[src/rtl/div_result_packer.sv]
// Captures divider results LATENCY cycles after each accepted issue, buffers them
// in a credit-managed FIFO and packs them into LINE_BITS-wide lines for the AFU.
module div_result_packer #(
  parameter int DATA_LEN  = 32,
  parameter int LATENCY   = 11,
  parameter int LINE_BITS = 512,
  parameter int DEPTH     = 32
) (
  input  logic                                        clk,
  input  logic                                        reset,
  input  logic                                        issue_valid,
  output logic                                        issue_ready,
  input  logic [DATA_LEN-1:0]                         div_result,
  input  logic                                        flush,
  output logic                                        out_valid,
  input  logic                                        out_ready,
  output logic [LINE_BITS-1:0]                        out_data,
  output logic [$clog2(LINE_BITS/DATA_LEN+1)-1:0]     out_count,
  output logic                                        busy
);

  localparam int WORDS = LINE_BITS / DATA_LEN;
  localparam int CW    = $clog2(WORDS + 1);
  localparam int PW    = (DEPTH > 1) ? $clog2(DEPTH) : 1;
  localparam int FW    = $clog2(DEPTH + 1);

  typedef enum logic {FILL, EMIT} state_t;

  state_t              state;
  logic [LATENCY-1:0]  valid_line;
  logic [FW-1:0]       inflight;
  logic [FW-1:0]       fifo_count;
  logic [PW-1:0]       wr_ptr;
  logic [PW-1:0]       rd_ptr;
  logic [DATA_LEN-1:0] mem [DEPTH];
  logic [CW-1:0]       widx;
  logic [LINE_BITS-1:0] line;
  logic                flush_pending;
  logic                flush_line;

  logic                accept;
  logic                push;
  logic                pop;
  logic                fifo_empty;
  logic [FW:0]         credit_used;

  function automatic logic [PW-1:0] next_ptr(input logic [PW-1:0] p);
    return (p == PW'(DEPTH - 1)) ? '0 : p + PW'(1);
  endfunction

  // Credits cover both buffered and still-in-divider results, so the FIFO cannot overflow.
  assign credit_used = {1'b0, fifo_count} + {1'b0, inflight};
  assign issue_ready = !reset && (credit_used < (FW+1)'(DEPTH));
  assign accept      = issue_valid && issue_ready;
  assign push        = valid_line[LATENCY-1];
  assign fifo_empty  = (fifo_count == '0);
  assign pop         = (state == FILL) && !fifo_empty;

  assign out_data = line;
  assign busy     = (inflight != '0) || !fifo_empty || (widx != '0) ||
                    (state == EMIT) || flush_pending;

  always_ff @(posedge clk) begin
    if (reset) begin
      valid_line <= '0;
    end else begin
      // NOTE: non-blocking, so every stage takes the previous stage's old value and the bit walks one slot per cycle.
      valid_line[0] <= accept;
      for (int i = 1; i < LATENCY; i++) valid_line[i] <= valid_line[i-1];
    end
  end

  always_ff @(posedge clk) begin
    if (reset) begin
      inflight <= '0;
    end else begin
      case ({accept, push})
        2'b10:   inflight <= inflight + FW'(1);
        2'b01:   inflight <= inflight - FW'(1);
        default: ;
      endcase
    end
  end

  always_ff @(posedge clk) begin
    if (reset) begin
      wr_ptr     <= '0;
      rd_ptr     <= '0;
      fifo_count <= '0;
    end else begin
      if (push) wr_ptr <= next_ptr(wr_ptr);
      if (pop)  rd_ptr <= next_ptr(rd_ptr);
      if (push && !pop)      fifo_count <= fifo_count + FW'(1);
      else if (pop && !push) fifo_count <= fifo_count - FW'(1);
    end
  end

  // NOTE: storage is deliberately not reset; the pointers and count alone decide which entries are valid.
  always_ff @(posedge clk) begin
    if (push) mem[wr_ptr] <= div_result;
  end

  always_ff @(posedge clk) begin
    if (reset) begin
      state         <= FILL;
      widx          <= '0;
      line          <= '0;
      flush_pending <= 1'b0;
      flush_line    <= 1'b0;
      out_valid     <= 1'b0;
      out_count     <= '0;
    end else begin
      if (flush) flush_pending <= 1'b1;
      case (state)
        FILL: begin
          if (pop) begin
            line[widx*DATA_LEN +: DATA_LEN] <= mem[rd_ptr];
            widx <= widx + CW'(1);
            if (widx == CW'(WORDS - 1)) begin
              state      <= EMIT;
              out_valid  <= 1'b1;
              out_count  <= CW'(WORDS);
              flush_line <= 1'b0;
            end
          end else if (flush_pending && inflight == '0) begin
            // Everything has drained: ship the partial line, or drop an empty flush.
            if (widx != '0) begin
              state      <= EMIT;
              out_valid  <= 1'b1;
              out_count  <= widx;
              flush_line <= 1'b1;
            end else if (!flush) begin
              flush_pending <= 1'b0;
            end
          end
        end
        EMIT: begin
          if (out_ready) begin
            state     <= FILL;
            out_valid <= 1'b0;
            out_count <= '0;
            line      <= '0;
            widx      <= '0;
            if (flush_line && !flush) flush_pending <= 1'b0;
          end
        end
      endcase
    end
  end

endmodule
[config.mk]
export PLATFORM = ihp-sg13g2
export DESIGN_NAME = div_result_packer
export DESIGN_NICKNAME = d
export VERILOG_FILES = /design/src/rtl/div_result_packer.sv
export SDC_FILE = /design/constraint.sdc
export NUM_CORES = 2
export LEC_CHECK = 0
export BUFFER_PORTS_ARGS = -buffer_cell sg13g2_buf_2
export CORE_ASPECT_RATIO = 0.5
export CORE_MARGIN = 20
export CORE_UTILIZATION = 60
export CTS_BUF_LIST = sg13g2_buf_4 sg13g2_buf_8
export DETAILED_ROUTE_END_ITERATION = 10
export GPL_TIMING_DRIVEN = 0
export PLACE_DENSITY = 0.91
export SYNTH_ARGS = -nofsm -noshare
export SYNTH_HDL_FRONTEND = slang
export SYNTH_SLANG_ARGS = --single-unit
[constraint.sdc]
create_clock -name clk -period 1.8 [get_ports clk]
set_input_delay 0.36 -clock clk [delete_from_list [all_inputs] [get_ports clk]]
set_output_delay 0.36 -clock clk [all_outputs]
set_load 0.01 [all_outputs]
# [Word level (Yosys, flattened, before mapping)]
# Memories as Yosys holds them, arrays and structs flattened. A register that Yosys moved wholly into a read port is not among the register bits.
# Cells that the tools add are included.
[word_totals] ff_bits=559 ram_bits=1024 inputBits=37 output_inout_bits=520 wordCells=107 memories=1
[classes] add_sub_neg=9 order_cmp=1 n_eq_ne=11 n_shift=2 mux=43 bitwise_logic=1 n_reduce_logical=27
[mem_list] memory="mem" depth=32 word_bits=32 read_ports=1 rd_clocked_by_memory_dff=1 write_ports=1 line_no="35" rtl="logic [DATA_LEN-1:0] mem [DEPTH];"
[op_table] operator="two-way mux 512 bit" n=2
[op_table] operator="case mux 512 bit (2 select lines)" n=1
[op_table] operator="bitwise mux 512 bit" n=1
[op_table] operator="variable shift 32 x 34 -> 512 bit, first input constant" n=1
[op_table] operator="indexed part select 32 x 34 -> 512 bit" n=1
[op_table] operator="two-way mux 5 bit" n=10
[op_table] operator="negation 10 -> 34 bit" n=1
[op_table] operator="two-way mux 1 bit" n=21
[op_table] operator="case mux 5 bit (2 select lines)" n=2
[op_table] operator="adder 5 x 1 -> 5 bit, second input constant" n=3
[op_table] operator="adder 6 x 1 -> 6 bit, second input constant" n=2
[op_table] operator="logical NOT 6 bit" n=2
[op_table] operator="two-way mux 6 bit" n=2
[op_table] operator="case mux 6 bit (2 select lines)" n=1
[op_table] operator="subtractor 6 x 1 -> 6 bit, second input constant" n=2
[op_table] operator="equality test 5 bit, second input constant" n=2
[op_table] operator="inequality test 3 x 2 -> 1 bit, second input constant" n=3
[op_table] operator="AND reduction 4 bit" n=2
[op_table] operator="nonzero test 2 bit" n=4
[op_table] operator="adder 6 x 6 -> 7 bit" n=1
[op_table] operator="logical AND 1 bit" n=7
[op_table] operator="< comparator 7 x 6 -> 1 bit, second input constant" n=1
[op_table] operator="case mux 1 bit (2 select lines)" n=3
[op_table] operator="nonzero test 6 bit" n=1
[op_table] operator="10 further kinds" n=18

# [Longest topological paths before layout]
[logic_depth] ltp_word=6 ltp_mapped=12 depth_no_buf=6

# [Worst setup path before layout]
# No wires, ideal clock.
[synth_timing] path_type="flip-flop to flip-flop" from="register with a tool-made name" to="register line[110], in the netlist out_data[110]" t_arrival_ps=1233 path_slack_ps=445 stages_incl_launch_ff=11 synth_period_minus_slack_ps=1355 cell_sequence="dfrbpq_1 > buf_8 > buf_16 > buf_16 > buf_16 > buf_8 > mux4_1 > a221oi_1 > buf_8 > buf_16 > o21ai_1"
[synth_rtl] item="end signal: indexed assignment" line_no="117" rtl="line[widx*DATA_LEN +: DATA_LEN] <= mem[rd_ptr];"
[synth_rtl] item="end: declaration" line_no="37" rtl="logic [LINE_BITS-1:0] line;"

==> impl_metrics.py <==
metrics = {
    "synthesis": {
        "syn_inst": 5859,
        "synth_area_um2": 132700,
        "synth_top_area_share_pct": 58.64,
        "synth_warnings": 1,
        "yosys.cell_count.top_type": "dfrbpq_1",
        "synth_flop_cell": "dfrbpq_1",
        "yosysTopAreaCell": "dfrbpq_1",
        "synth.distinct_cells": 39,
        "synth_common_cells": "dfrbpq_1, mux2_1, o21ai_1, nand2_1, nand2b_1",
        "syn_avg_cell_area_um2": 22.65,
        "yosysSeqAreaShare_pct": 58.64,
        "yosys-top-cells-area": "dfrbpq_1, mux2_1, o21ai_1, buf_8, nand2_1",
        "ys_ff_latch": 1588,
    },
    "placement": {
        "gp_congestion": 0.5370,
        "place_area_um2": 152500,
        "portBuffers": 523,
        "hpwlAfterDp_mm": 310.6,
    },
    "setup_path": {
        "crit_path_top_delay_cell": "a221oi_1",
        "slowest_delay_ns": 0.59,
        "end_kind": "flip-flop",
        "crit_type": "reg -> reg",
        "crit_path_max_fanout": 8,
        "path_cells": "buf_8 > buf_16 > buf_16 > buf_16 > buf_16 > buf_16 > buf_2 > buf_16 > mux4_1 > mux2_2 > a221oi_1 > buf_8 > buf_16 > buf_16 > o21ai_1",
        "crit_path_start_kind": "flip-flop",
        "crit_required_ns": 2.17,
        "path_common_cell": "buf_16",
        "cp_data_arrival_time_ns": 2.99,
    },
    "route": {
        "initialDrtViolationCount": 11160,
        "routed_wl_mm": 524.1,
        "final_antenna_net_count": 0,
        "detail_route.wirelength.metal2_mm": 194.4,
        "wl_metal3_mm": 202.8,
        "top_layer": "Metal5",
        "drt_pass1_iterations": 6,
        "vias_per_cell": 7.893,
        "drc_errors": 0,
        "wl_metal4_mm": 109.2,
        "detail_route.wl_per_cell_um": 58.25,
        "dr_total_vias": 71010,
    },
    "clock_network": {
        "cts_tree": "built",
        "clkTransAtPathRegs_ns": 0.05,
        "clock_path_buffers": 4,
        "root_buffer": "buf_8",
        "htreeDepth": 5,
        "cts_buffers": 248,
        "clk_latency_ns": 0.54,
        "cts_sinks": 1588,
    },
    "sta": {
        "setup_viol": 964,
        "fmax_ghz": 0.3821,
        "drv_fanout": 1,
        "worst_pin_slew_ns": 0.7227,
        "period_needed_ns": 2.617,
        "fin_ws_ns": -0.8170,
        "fin_setup_tns_ns": -225.47,
        "timing.final.crit_share_pct": 145.4,
        "hold_ws_ns": 0.09255,
        "finalHoldViolCount": 0,
        "worst_slew_margin_rel_pct": 71.18,
        "finalClockSkew_ns": 0.03964,
        "slew_viol_final": 0,
        "rsz0062_at_grt": "yes",
    },
    "power": {
        "finalPower_w": 0.1055,
        "ir_drop_mv": 22.67,
        "p_leak_nw": 4854,
        "powerDensity_nw_per_um2": 616.2,
    },
    "status": {
        "status": "complete, but fails checks",
        "violations": "max-fanout violations, negative setup slack",
    },
    "global_routing": {
        "grt_pass1_wl_mm": 603.7,
        "grt_pass1_vias": 59890,
        "grt_overflow": 0,
        "grt_usage_pct": 21.27,
        "antenna_found_initial": 3,
        "grt_max_degree": 17,
    },
    "finish": {
        "fillers": 6202,
        "area_growth_pct": 29.05,
        "layout-drive-gt1-share_pct": 20.62,
        "nets": 9027,
        "postLayoutCellArea_um2": 171200,
    },
    "floorplanning": {
        "initial_utilization_pct": 60.69,
        "core_um2": 218600,
        "die_area_um2": 262600,
        "die_h_um": 372.5,
        "ioPinCount": 557,
        "n_tap_cell": 0,
        "die_w_um": 705.0,
        "core.rowCount": 87,
    },
    "run": {
        "max_cap_viol_count": 0,
    },
    "hold_path": {
        "hp-class": "in -> reg",
    },
}
## metal layers
layer,vias to the layer above,track usage (%)
Metal1,26370,-
Metal2,33570,46.15
Metal3,9808,32.29
Metal4,1267,6.687
Metal5,-,1.746
## what timing repair did
| action | in CTS | in global routing |
|---|---|---|
| pin swaps | 154 | 360 |
| hold buffers | 1 | 0 |
| gates cloned | 0 | 0 |
| endpoints found under the setup margin | 1264 | 1277 |
| hold endpoints to repair | 1 | 0 |
| gates resized for setup | 596 | 622 |
| setup buffers | 76 | 216 |
## through the flow
step           utilization, %  setup WS (ns)  std cells
6_report                78.32        -0.8170       8997
5_1_grt                 78.32        -0.7710       8997
4_1_cts                 75.05        -0.3884       8792
3_5_place_dp            69.76         -1.910       8460
3_3_place_gp            68.13        -0.3705       7969
2_1_floorplan               -         0.4454       7446
## report_power, final
| part | internal [W] | switching [W] |
|---|---|---|
| Clock | 0.0105 | 0.0106 |
| Combinational | 0.0177 | 0.0179 |
| Sequential | 0.0485 | 0.000374 |
| Total | 0.0767 | 0.0288 |
## worst max-delay path, delay by kind of cell (launching register included)
kind / cells / cell delay [ns]
muxes: 2 / 0.43
AOI/OAI and AO/OA: 2 / 0.75
buffers and inverters: 11 / 1.09
DFF: 1 / 0.19
## cells by family (layout without fill, tap and decap cells)
kind of cell           after synthesis  after routing  share of synthesized area (%)
other                                1           1589                       0.005470
flip-flops                        1588           1588                          58.64
buffers and inverters              702           2252                          8.560
AO/OA/AOI/OAI                     1162           1162                          8.278
multiplexers                      1129           1129                          16.30
AND/OR/NAND/NOR                   1254           1254                          7.970
XOR/XNOR                            23             23                         0.2516
## path summary, 6_finish.rpt
path            startpoint       endpoint  slack [ns]  cells after the start
min          div_result[2]      mem[3][2]        0.09                      2
max              flip-flop  out_data[263]       -0.82                     15
min reg2reg  valid_line[7]  valid_line[8]        0.24                      1
max reg2reg      flip-flop  out_data[263]       -0.82                     15
## flip-flops by register name, indices dropped and copies added (netlist names), 5 cells and up, named ones only
register,flops
widx,5
fifo_count,6
valid_line,11
mem,1024
inflight,6
rd_ptr,5
wr_ptr,5
out_data,512
out_count,5
## cell usage in the layout, fill, tap and decap left out, drive strengths merged, types with 9 or more instances in the layout
cell    Yosys  routed
nand3b      9       9
nor2       81      81
nand3      94      94
xor2        9       9
dfrbpq   1588    1588
a22oi     209     209
buf       682    2230
mux4       57      57
and4       34      34
tiehi       1    1588
inv        20      21
a21oi      44      44
xnor2      14      14
o21ai     902     902
nor2b      32      32
or2         9       9
nand2b    391     391
nor3        9       9
mux2     1072    1072
nand2     551     551
nand4      16      16
and2       15      15
## layout make-up
type                            instances  area [µm²]  area share [%]
Multi-Input combinational cell       3568       43690           25.52
Clock buffer                          255        6015           3.513
Buffer                                676       13070           7.636
Inverter                               20       125.2         0.07312
Timing Repair Buffer                 1300       18970           11.08
Clock inverter                          1       10.89        0.006358
Tie cell                             1588       11530           6.731
Sequential cell                      1588       77810           45.44
Antenna cell                            1       5.443        0.003179
Power figures use the tool's default switching activity.
